`src/rtl/serial_adder_pkg.sv`:
```
// Shared types and constants for the bit-serial adder.
package serial_adder_pkg;

  localparam int unsigned DEFAULT_WIDTH = 8;

  typedef enum logic [1:0] {
    IDLE = 2'd0,
    RUN  = 2'd1,
    DONE = 2'd2
  } state_t;

endpackage

```
`src/rtl/serial_adder_if.sv`:
```
// Operand/result handshake bundle between a producer/consumer and the serial adder.
interface serial_adder_if
  import serial_adder_pkg::*;
#(
  parameter int unsigned WIDTH = DEFAULT_WIDTH
) ();

  logic             in_valid;
  logic             in_ready;
  logic [WIDTH-1:0] a;
  logic [WIDTH-1:0] b;
  logic             cin;
  logic             out_valid;
  logic             out_ready;
  logic [WIDTH-1:0] sum;
  logic             cout;
  logic             busy;

  modport master (
    output in_valid, a, b, cin, out_ready,
    input  in_ready, out_valid, sum, cout, busy
  );

  modport slave (
    input  in_valid, a, b, cin, out_ready,
    output in_ready, out_valid, sum, cout, busy
  );

endinterface

```
`src/rtl/serial_adder_full_adder.sv`:
```
// One-bit gate-level full adder used as the serial adder's only arithmetic cell.
module full_adder (
  input  logic a,
  input  logic b,
  input  logic cin,
  output logic out,
  output logic cout
);

  logic ab_x;
  logic ab_a;
  logic cx_a;

  xor g_x0 (ab_x, a, b);
  xor g_x1 (out, ab_x, cin);
  and g_a0 (ab_a, a, b);
  and g_a1 (cx_a, ab_x, cin);
  or  g_o0 (cout, ab_a, cx_a);

endmodule

```
`src/rtl/serial_adder.sv`:
```
// Bit-serial adder: LSB-first through one full adder, WIDTH cycles per operation,
// valid/ready on both operand and result sides.
module serial_adder
  import serial_adder_pkg::*;
#(
  parameter int unsigned WIDTH = DEFAULT_WIDTH
) (
  input  logic          CLK,
  input  logic          RESET,
  serial_adder_if.slave bus
);

  localparam int unsigned CNT_W = $clog2(WIDTH);
  localparam logic [CNT_W-1:0] LAST = CNT_W'(WIDTH - 1);

  state_t           state_q;
  state_t           state_d;
  logic [WIDTH-1:0] op_a;
  logic [WIDTH-1:0] op_b;
  logic [WIDTH-1:0] sum_q;
  logic             carry;
  logic [CNT_W-1:0] cnt;
  logic             in_ready_q;
  logic             out_valid_q;
  logic             busy_q;
  logic             fa_out;
  logic             fa_cout;

  full_adder u_fa (
    .a    (op_a[0]),
    .b    (op_b[0]),
    .cin  (carry),
    .out  (fa_out),
    .cout (fa_cout)
  );

  // Next-state logic.
  always_comb begin
    state_d = state_q;
    case (state_q)
      IDLE:    if (bus.in_valid)   state_d = RUN;
      RUN:     if (cnt == LAST)    state_d = DONE;
      DONE:    if (bus.out_ready)  state_d = IDLE;
      default:                     state_d = IDLE;
    endcase
  end

  // State, datapath and registered status flags.
  always_ff @(posedge CLK) begin
    if (RESET) begin
      state_q     <= IDLE;
      op_a        <= '0;
      op_b        <= '0;
      sum_q       <= '0;
      carry       <= 1'b0;
      cnt         <= '0;
      in_ready_q  <= 1'b1;
      out_valid_q <= 1'b0;
      busy_q      <= 1'b0;
    end else begin
      state_q     <= state_d;
      in_ready_q  <= (state_d == IDLE);
      out_valid_q <= (state_d == DONE);
      busy_q      <= (state_d != IDLE);
      case (state_q)
        IDLE: begin
          if (bus.in_valid) begin
            op_a  <= bus.a;
            op_b  <= bus.b;
            carry <= bus.cin;
            cnt   <= '0;
          end
        end
        RUN: begin
          sum_q <= {fa_out, sum_q[WIDTH-1:1]};
          op_a  <= op_a >> 1;
          op_b  <= op_b >> 1;
          carry <= fa_cout;
          // Hold at the last count so the counter never wraps mid-operation.
          if (cnt != LAST) cnt <= cnt + CNT_W'(1);
        end
        default: ;
      endcase
    end
  end

  assign bus.in_ready  = in_ready_q;
  assign bus.out_valid = out_valid_q;
  assign bus.busy      = busy_q;
  assign bus.sum       = sum_q;
  assign bus.cout      = carry;

endmodule

```
`src/flat_wrapper.sv`:
```
// flat-port wrapper written by rule: the top's interface ports become plain ports
module serial_adder_flat import serial_adder_pkg::*;
#(
  parameter int unsigned WIDTH = DEFAULT_WIDTH
)
  (CLK, RESET, bus_in_valid, bus_a, bus_b, bus_cin, bus_out_ready, bus_in_ready, bus_out_valid, bus_sum, bus_cout, bus_busy);
  serial_adder_if #(.WIDTH(WIDTH)) bus_i ();
  input  logic CLK;
  input  logic RESET;
  input wire logic [$bits(bus_i.in_valid)-1:0] bus_in_valid;
  input wire logic [$bits(bus_i.a)-1:0] bus_a;
  input wire logic [$bits(bus_i.b)-1:0] bus_b;
  input wire logic [$bits(bus_i.cin)-1:0] bus_cin;
  input wire logic [$bits(bus_i.out_ready)-1:0] bus_out_ready;
  output wire logic [$bits(bus_i.in_ready)-1:0] bus_in_ready;
  output wire logic [$bits(bus_i.out_valid)-1:0] bus_out_valid;
  output wire logic [$bits(bus_i.sum)-1:0] bus_sum;
  output wire logic [$bits(bus_i.cout)-1:0] bus_cout;
  output wire logic [$bits(bus_i.busy)-1:0] bus_busy;
  assign bus_i.in_valid = bus_in_valid;
  assign bus_i.a = bus_a;
  assign bus_i.b = bus_b;
  assign bus_i.cin = bus_cin;
  assign bus_i.out_ready = bus_out_ready;
  assign bus_in_ready = bus_i.in_ready;
  assign bus_out_valid = bus_i.out_valid;
  assign bus_sum = bus_i.sum;
  assign bus_cout = bus_i.cout;
  assign bus_busy = bus_i.busy;
  serial_adder #(.WIDTH(WIDTH)) u_core (.CLK(CLK), .RESET(RESET), .bus(bus_i));
endmodule
```
`config.mk`:
```
export PLATFORM = ihp-sg13g2
export DESIGN_NAME = serial_adder_flat
export DESIGN_NICKNAME = d
export VERILOG_FILES = /design/src/rtl/serial_adder_pkg.sv /design/src/rtl/serial_adder_if.sv /design/src/rtl/serial_adder_full_adder.sv /design/src/rtl/serial_adder.sv /design/src/flat_wrapper.sv
export SDC_FILE = /design/constraint.sdc
export NUM_CORES = 1
export LEC_CHECK = 0
export ABC_AREA = 1
export CAP_MARGIN = 20
export CORE_ASPECT_RATIO = 1.75
export CORE_MARGIN = 20
export CORE_UTILIZATION = 28
export DETAILED_ROUTE_END_ITERATION = 7
export DONT_BUFFER_PORTS = 1
export GPL_TIMING_DRIVEN = 0
export SYNTH_ARGS = -nofsm -noshare
export SYNTH_HDL_FRONTEND = slang
export SYNTH_SLANG_ARGS = --single-unit
```
`constraint.sdc`:
```
create_clock -name CLK -period 2.32 [get_ports CLK]
set_clock_uncertainty 0.2 [all_clocks]
set_input_delay 0.348 -clock CLK [delete_from_list [all_inputs] [get_ports CLK]]
set_output_delay 0.348 -clock CLK [all_outputs]
set_load 0.03 [all_outputs]
```
==> impl_metrics.py, run 1 <==
metrics = {
    "routing": {
        "wl_per_cell_um": 23.6,
        "wl_metal3_um": 2040,
        "via_per_inst": 5.19,
        "drc": 0,
        "wl_um": 5510,
        "detail_route.iter0.violations": 61,
        "ant_nets": 0,
        "drtPass1Iterations": 4,
        "wl_metal4_um": 42,
        "wl_metal2_um": 3440,
        "vias": 1215,
    },
    "critical_path": {
        "critPathArrivalTime_ps": 1440,
        "cp.required_ps": 2210,
        "start_kind": "flip-flop",
        "end_kind": "flip-flop",
        "worstSetupPathType": "flip-flop to flip-flop",
        "crit_fanout": 8,
    },
    "floorplan": {
        "coreArea_um2": 9750,
        "die_x_um": 116,
        "row_count": 34,
        "n_tap_cell": 0,
        "start_util_pct": 29.2,
        "io_pins": 33,
        "die_h_um": 173,
        "dieArea_um2": 20100,
    },
    "clocking": {
        "htreeDepth": 3,
        "cts-hold-fix-buffers": 0,
        "cts_buffers": 9,
        "cts_resized": 0,
        "cts_sinks": 32,
        "clockBufferDepth": 2,
        "cts_tree": "built",
        "clkLatencyLatePin_ps": 220,
        "cts-root-buf": "buf_4",
        "clk_pin_slew_worst_paths_ps": 40,
        "cts_setup_buffers": 0,
    },
    "logic_synthesis": {
        "ys_ff_latch": 32,
        "postSynthCellCount": 182,
        "ys_warn_count": 1,
        "ys_types": 21,
        "synth_area_per_cell_um2": 15.6,
        "syn-cell-area_um2": 2840,
        "yosysSeqAreaShare_pct": 55.1,
    },
    "finish": {
        "layout_common_cells": "32 x dfrbpq_1, 32 x tiehi, 30 x nand2b_1",
        "nNetsFinal": 257,
        "drive_above_1_share_pct": 7.69,
        "antenna_cells": 0,
        "area_delta_synth_final_pct": 15.9,
        "seqCellArea_um2": 1570,
        "multi_input_area_um2": 1090,
        "nFillCells": 666,
    },
    "sta": {
        "relSlewSlack_pct": 91.0,
        "postLayoutSetupSlackWorst_ps": 771,
        "fmax_mhz": 645,
        "slew_viol_final": 0,
        "fin_setup_tns_ps": 0,
        "period_share_pct": 66.8,
        "fin_crit_ps": 1550,
        "tightest_slew_ps": 226,
        "setup-violations-final": 0,
        "drv_fanout": 0,
        "rsz0062_at_grt": "false",
        "final_hold_viol_count": 0,
    },
    "global_route": {
        "grt_antenna_before_repair": 0,
        "gr-total-overflow": 0,
        "grt_max_degree": 9,
        "grt.total_usage_pct": 4.12,
        "grt_pass1_vias": 1272,
        "grt_first_pass_wirelength_um": 8750,
    },
    "hold_path": {
        "hp-class": "input pin to flip-flop",
    },
    "power": {
        "power_density_nw_per_um2": 359,
        "seqPwrFrac_pct": 69.1,
        "internal_power_mw": 0.973,
        "p_leak_nw": 411,
        "power.total_mw": 1.18,
        "clock_power_share_pct": 22.4,
        "p_comb_share_pct": 8.5,
        "ir_drop_v": 0.00119,
        "p_switching_mw": 0.210,
        "switching_share_pct": 17.7,
    },
    "place": {
        "hpwlAfterDp_um": 4480,
        "io_buffers": 0,
        "dp_slack_ps": 758,
        "gp_congestion": 0.515,
    },
    "outcome": {
        "status": "finished, final reports clean",
    },
    "job": {
        "drv_cap": 0,
    },
}
==> cell usage after synthesis, drive strengths merged <==
cell type / number / area share (%)
o21ai: 10 / 3.2
a22oi: 1 / 0.38
nand3: 16 / 5.1
nor2: 7 / 1.9
a21oi: 28 / 8.9
nand2b: 30 / 9.6
inv: 15 / 3.1
xor2: 1 / 0.51
buf: 9 / 3.3
tiehi: 1 / 0.26
nand2: 29 / 7.7
nor2b: 2 / 0.64
nor3: 1 / 0.32
dfrbpq: 32 / 55
==> flip-flops by register name, indices dropped and copies added, names as in the netlist <==
register / cells
u_core.bus.sum: 8
u_core.op_a: 8
u_core.op_b: 8
u_core.cnt: 3
u_core.bus.busy: 1
u_core.bus.cout: 1
u_core.bus.in_ready: 1
u_core.bus.out_valid: 1
u_core.state_q: 1
==> metal layers <==
| metal | track usage, % | share of wire, % | up-vias |
|---|---|---|---|
| Metal2 | 12.2 | 62 | 517 |
| Metal3 | 5.18 | 37 | 10 |
| Metal4 | 0 | 0.76 | 0 |
| Metal5 | 0 | 0 | - |
| Metal1 | - | - | 688 |
==> layout make-up <==
class	instances	share of cell area (%)
tie	32	7.05
buffer	9	2.81
sequential	32	47.6
clock buffer	9	3.96
multi-input combinational	125	33.0
inverter	15	2.70
timing repair buffer	12	2.92
==> critical path, cell delays in order, from the launching register on <==
cell and delay (ps):
dfrbpq_1 290, inv_1 80, nand2_1 70, nand2_2 70, buf_1 190, inv_4 80
buf_8 90, buf_1 170, nand2_1 80, a21oi_1 100
==> stage by stage <==
stage	std cells	instance area, um2	hold WS [ps]	utilization, %
2_1_floorplan	213	3070	62.3	-
3_3_place_gp	213	3070	74.4	31.5
3_5_place_dp	224	3150	80.3	32.3
4_1_cts	233	3280	4.66	33.6
5_1_grt	234	3290	29.3	33.8
6_report	234	3290	43.6	33.8
==> final timing paths <==
path                         from              to  slack, ps  cells past startpoint
max reg2reg  u_core.bus.out_valid  u_core.op_b[4]        770                      9
max          u_core.bus.out_valid  u_core.op_b[4]        770                      9
min reg2reg         u_core.cnt[2]   u_core.cnt[2]         90                      2
min                      bus_b[7]  u_core.op_b[7]         40                      2
==> power groups by stage <==
stage	Clock [mW]	Combinational [mW]	Sequential (mW)
after global placement	0	0.0906	0.825
after global routing	0.294	0.114	0.821
after detailed placement	0	0.0992	0.826
final	0.265	0.100	0.818
after floorplan	0	0.0752	0.820
after CTS	0.274	0.0995	0.818
==> logic make-up (layout without fill, tap and decap cells) <==
group	count (synthesis)	in the layout	share of synthesized area, %
AOI/OAI and AO/OA	39	39	12.5
xor gates and xnor gates	1	1	0.511
buffers and inverters	24	45	6.38
DFF	32	32	55.1
other	1	32	0.255
and+or+nand+nor	85	85	25.2
(Power assumes the default switching activity.)
==> inputs of run 2 (changes only) <==
- clock period: 2.32 -> 1.35 ns (I/O delays scaled with it)
==> impl_metrics.py, run 2 (same netlist as run 1, synthesis figures left out) <==
metrics = {
    "finish": {
        "drive_above_1_share_pct": 11.0,
        "area_delta_synth_final_pct": 28.2,
        "layoutNonFillerInstCount": 254,
        "nNetsFinal": 277,
        "layout_common_cells": "32 x tiehi, 30 x nand2b_1, 30 x dfrbpq_1",
        "layout_commonest_cell": "tiehi",
        "nFillCells": 643,
        "antenna_cells": 0,
    },
    "floorplan": {
        "die_x_um": 116,
        "n_tap_cell": 0,
        "row_count": 34,
        "coreArea_um2": 9750,
        "io_pins": 33,
        "dieArea_um2": 20100,
        "start_util_pct": 29.2,
        "die_h_um": 173,
    },
    "routing": {
        "vias": 1300,
        "wl_metal2_um": 3430,
        "wl_metal4_um": 95,
        "wl_um": 5640,
        "drtPass1Iterations": 4,
        "detail_route.iter0.violations": 38,
        "wl_metal3_um": 2110,
        "ant_nets": 0,
        "wl_per_cell_um": 22.2,
        "drc": 0,
        "via_per_inst": 5.12,
    },
    "critical_path": {
        "cp.required_ps": 1240,
        "rrSetupSlack_ps": 90,
        "end_kind": "flip-flop",
        "r2r_end": "u_core.op_b[4]",
        "worstSetupPathType": "flip-flop to flip-flop",
        "start_kind": "flip-flop",
        "crit_slowest_cell": "dfrbpq_2",
        "r2r_start": "u_core.bus.out_valid",
        "cpPeakStageDelay_ps": 250,
        "crit_fanout": 8,
        "worst_path_most_repeated_cell": "buf_8",
        "critPathArrivalTime_ps": 1150,
        "path_cells": "nor2_2, inv_2, nand2_2, buf_8, inv_4, buf_8, buf_4, nand2_1, a21oi_1",
        "rr_worst_depth": 9,
    },
    "power": {
        "p_leak_nw": 397,
        "power_density_nw_per_um2": 570,
        "ir_drop_v": 0.00245,
        "power.total_mw": 2.08,
    },
    "sta": {
        "drv_fanout": 0,
        "rsz0062_at_grt": "false",
        "tightest_slew_ps": 199,
        "period_share_pct": 93.6,
        "setup-violations-final": 0,
        "final_hold_viol_count": 0,
        "fin_crit_ps": 1260,
        "slew_viol_final": 0,
        "fmax_mhz": 791,
        "postLayoutSetupSlackWorst_ps": 85.8,
        "relSlewSlack_pct": 92.1,
    },
    "hold_path": {
        "hp-class": "input pin to flip-flop",
        "min_delay_path_depth": 3,
        "hold_end": "u_core.bus.out_valid",
        "min_from": "bus_out_ready",
    },
    "place": {
        "dp.cells": 224,
        "io_buffers": 0,
        "dp_slack_ps": -212,
        "gp_congestion": 0.515,
        "hpwlAfterDp_um": 4480,
    },
    "global_route": {
        "gr-total-overflow": 0,
        "grt_max_degree": 9,
        "grt_pass1_vias": 1366,
        "grt.total_usage_pct": 4.13,
        "grt_first_pass_wirelength_um": 8940,
        "grt_antenna_before_repair": 0,
    },
    "clocking": {
        "htreeDepth": 3,
        "clk_pin_slew_worst_paths_ps": 40,
        "clkLatencyLatePin_ps": 220,
        "cts_sinks": 32,
        "clockBufferDepth": 2,
        "cts-root-buf": "buf_4",
        "cts_buffers": 9,
        "cts_tree": "built",
    },
    "outcome": {
        "status": "finished, final reports clean",
    },
    "job": {
        "drv_cap": 0,
    },
}
run 2: cell types whose count changed in the layout (fill, tap and decap cells not counted), sizes merged:
| cell | previous run | this run |
|---|---|---|
| dlygate4sd3 | 1 | 18 |
| buf | 29 | 32 |
run 2: timing repair:
item                                    CTS  global route
setup buffers                             0             3
pin swaps                                 0             2
hold buffers                             18             0
hold endpoints to repair                 22             0
endpoints found under the setup margin   15            14
gates resized for setup                   6             9
run 2: where the power goes:
part | internal, mW | switching, mW
clock network | 0.243 | 0.212
registers | 1.36 | 0.0477
logic | 0.109 | 0.108
run 2: how the worst max path moves through the flow:
stage	end	slack [ps]	depth (start not counted)	from
after detailed placement	u_core.op_b[1]	-210	9	u_core.bus.out_valid
after global placement	u_core.op_b[6]	100	7	u_core.bus.out_valid
after floorplan	u_core.op_b[0]	260	7	u_core.bus.out_valid
final	u_core.op_b[4]	90	9	u_core.bus.out_valid
after CTS	u_core.bus.sum[7]	10	8	u_core.state_q[0]
after global routing	u_core.op_b[4]	5	9	u_core.bus.out_valid
run 2: final cells by class:
class	count	area [um2]	share of cell area (%)
tie cells	32	232	6.37
clock buffers	9	131	3.58
multi-input cells	125	1090	29.9
plain buffers	9	92.5	2.54
repair buffers	32	439	12.0
flip-flops and latches	32	1570	43.1
inverters	15	88.9	2.44
run 2: through the flow:
| stage | setup TNS [ps] | util [%] | hold WS, ps | cell area (um2) |
|---|---|---|---|---|
| floorplan | 0 | - | 62.3 | 3070 |
| global placement | 0 | 31.5 | 74.4 | 3070 |
| detailed placement | -2290 | 32.3 | 80.3 | 3150 |
| CTS | 0 | 36.8 | 4.93 | 3590 |
| global route | 0 | 37.4 | 10.1 | 3650 |
| finish | 0 | 37.4 | 17.3 | 3650 |
run 2: routing by layer:
metal	track usage [%]	part of all wire, %	vias up
Metal5	0	0	-
Metal4	0	1.7	0
Metal3	5.46	37	20
Metal1	-	-	726
Metal2	11.9	61	554
run 2: critical path, delay by kind of cell, from the launching register on:
family / cells / cell delay, ps
AO/OA/AOI/OAI: 1 / 90
buffers and inverters: 5 / 390
flip-flops: 1 / 250
AND/OR/NAND/NOR: 3 / 210
==> inputs of run 3 (changes only) <==
- PLACE_DENSITY_LB_ADDON: default -> 0.25
- TNS_END_PERCENT: default -> 1
==> impl_metrics.py, run 3 (same netlist as run 1, synthesis figures left out) <==
metrics = {
    "critical_path": {
        "worstSetupPathType": "flip-flop to flip-flop",
        "path_depth": 8,
        "cp.required_ps": 1240,
        "cp-endpoint": "u_core.bus.sum[2]",
        "rr_worst_depth": 8,
        "critPathArrivalTime_ps": 1160,
        "critPathBufInv": 5,
        "crit_fanout": 8,
        "startpoint": "u_core.state_q[0]",
        "path_cells": "inv_1, nor2_2, buf_2, buf_4, buf_2, buf_4, o21ai_1, a21oi_1",
        "start_kind": "flip-flop",
        "end_kind": "flip-flop",
        "cp_top_family": "buffers and inverters",
        "r2r_start": "u_core.state_q[0]",
        "rrSetupSlack_ps": 80,
        "r2r_end": "u_core.bus.sum[2]",
        "crit_slowest_cell": "dfrbpq_1",
        "cpPeakStageDelay_ps": 200,
    },
    "floorplan": {
        "die_h_um": 173,
        "dieArea_um2": 20100,
        "start_util_pct": 29.2,
        "io_pins": 33,
        "row_count": 34,
        "die_x_um": 116,
        "coreArea_um2": 9750,
        "n_tap_cell": 0,
    },
    "sta": {
        "drv_fanout": 0,
        "setup-violations-final": 0,
        "final_hold_viol_count": 1,
        "fmax_mhz": 788,
        "hold_ws_ps": -1.69,
        "tightest_slew_ps": 226,
        "fin_crit_ps": 1270,
        "relSlewSlack_pct": 91.0,
        "postLayoutSetupSlackWorst_ps": 81.3,
        "slew_viol_final": 0,
        "period_share_pct": 94.0,
    },
    "finish": {
        "area_delta_synth_final_pct": 27.8,
        "layoutNonFillerInstCount": 252,
        "layout_commonest_cell": "tiehi",
        "layout_common_cells": "32 x tiehi, 31 x dfrbpq_1, 30 x nand2b_1",
        "drive_above_1_share_pct": 10.3,
        "antenna_cells": 0,
        "nFillCells": 655,
        "nNetsFinal": 275,
    },
    "power": {
        "internal_power_mw": 1.71,
        "p_leak_nw": 393,
        "p_comb_share_pct": 10.3,
        "seqPwrFrac_pct": 67.7,
        "switching_share_pct": 17.6,
        "clock_power_share_pct": 22.0,
        "power_density_nw_per_um2": 571,
        "ir_drop_v": 0.00245,
        "p_switching_mw": 0.366,
    },
    "place": {
        "hpwlAfterDp_um": 4600,
        "dp_slack_ps": -306,
        "gp_congestion": 0.505,
        "dp.cells": 224,
        "io_buffers": 0,
    },
    "clocking": {
        "clockBufferDepth": 2,
        "cts_sinks": 32,
        "clkLatencyLatePin_ps": 220,
        "cts_tree": "built",
        "htreeDepth": 3,
        "clk_pin_slew_worst_paths_ps": 40,
        "cts-root-buf": "buf_4",
        "cts_buffers": 9,
    },
    "global_route": {
        "grt_pass1_vias": 1305,
        "grt_first_pass_wirelength_um": 8910,
        "grt_max_degree": 9,
        "grt.total_usage_pct": 4.30,
        "grt_antenna_before_repair": 0,
        "gr-total-overflow": 0,
    },
    "routing": {
        "drtPass1Iterations": 4,
        "via_per_inst": 5.06,
        "dr.max_layer_used": "Metal4",
        "ant_nets": 0,
        "drc": 0,
        "wl_metal3_um": 2070,
        "wl_metal2_um": 3460,
        "detail_route.iter0.violations": 53,
        "wl_metal4_um": 110,
        "wl_um": 5640,
        "vias": 1275,
        "wl_per_cell_um": 22.4,
    },
    "hold_path": {
        "min_from": "bus_in_valid",
        "hp-class": "input pin to flip-flop",
    },
    "job": {
        "drv_cap": 0,
    },
    "outcome": {
        "status": "finished, violations left",
        "violations": "hold timing",
    },
}
## run 3: cell count changes in the layout (fill, tap and decap cells not counted)
cell	before	now
buf_4	13	14
buf_1	12	11
dfrbpq_1	30	31
dfrbpq_2	2	1
buf_2	5	3
## run 3: final cells by class
class | instances | area [um2] | share of cell area [%]
buffer | 9 | 92.5 | 2.55
inverter | 15 | 88.9 | 2.45
sequential | 32 | 1570 | 43.2
tie | 32 | 232 | 6.39
timing repair buffer | 30 | 428 | 11.8
multi-input combinational | 125 | 1090 | 30.0
clock buffer | 9 | 131 | 3.60
## run 3: power by group through the flow
stage	Sequential, mW	Clock, mW	Combinational [mW]
2_1_floorplan	1.41	0	0.129
3_3_place_gp	1.42	0	0.158
3_5_place_dp	1.42	0	0.171
4_1_cts	1.41	0.474	0.211
5_1_grt	1.41	0.518	0.241
6_report	1.40	0.456	0.214
## run 3: through the flow
step	cell area (um2)	utilization, %	setup TNS (ps)	total power, mW
final	3630	37.3	0	2.07
after global routing	3630	37.3	-0.372	2.17
after CTS	3600	37.0	0	2.09
after detailed placement	3150	32.3	-3150	1.59
after global placement	3070	31.5	0	1.58
after floorplan	3070	-	0	1.54
## run 3: repair_timing
action,CTS,global route
setup buffers,0,1
hold endpoints to repair,20,0
hold buffers,18,0
pin swaps,0,2
endpoints found under the setup margin,20,13
gates resized for setup,9,5
## run 3: layer usage
layer	GRT usage [%]	vias up
Metal1	-	728
Metal2	12.5	527
Metal3	5.64	20
Metal4	0	0
Metal5	0	-
## run 3: worst min path at each step
stage,to,slack (ps),depth (start not counted)
floorplan,u_core.cnt[2],60,2
global route,u_core.op_b[7],4,4
global placement,u_core.bus.busy,70,1
detailed placement,u_core.bus.busy,80,1
CTS,u_core.bus.out_valid,10,3
finish,u_core.op_b[7],-2,4
## run 3: worst register-to-register path, stage delays in order, from the launching register on
cell and delay [ps]:
dfrbpq_1 200, inv_1 60, nor2_2 90, buf_2 120, buf_4 120, buf_2 100
buf_4 120, o21ai_1 60, a21oi_1 80
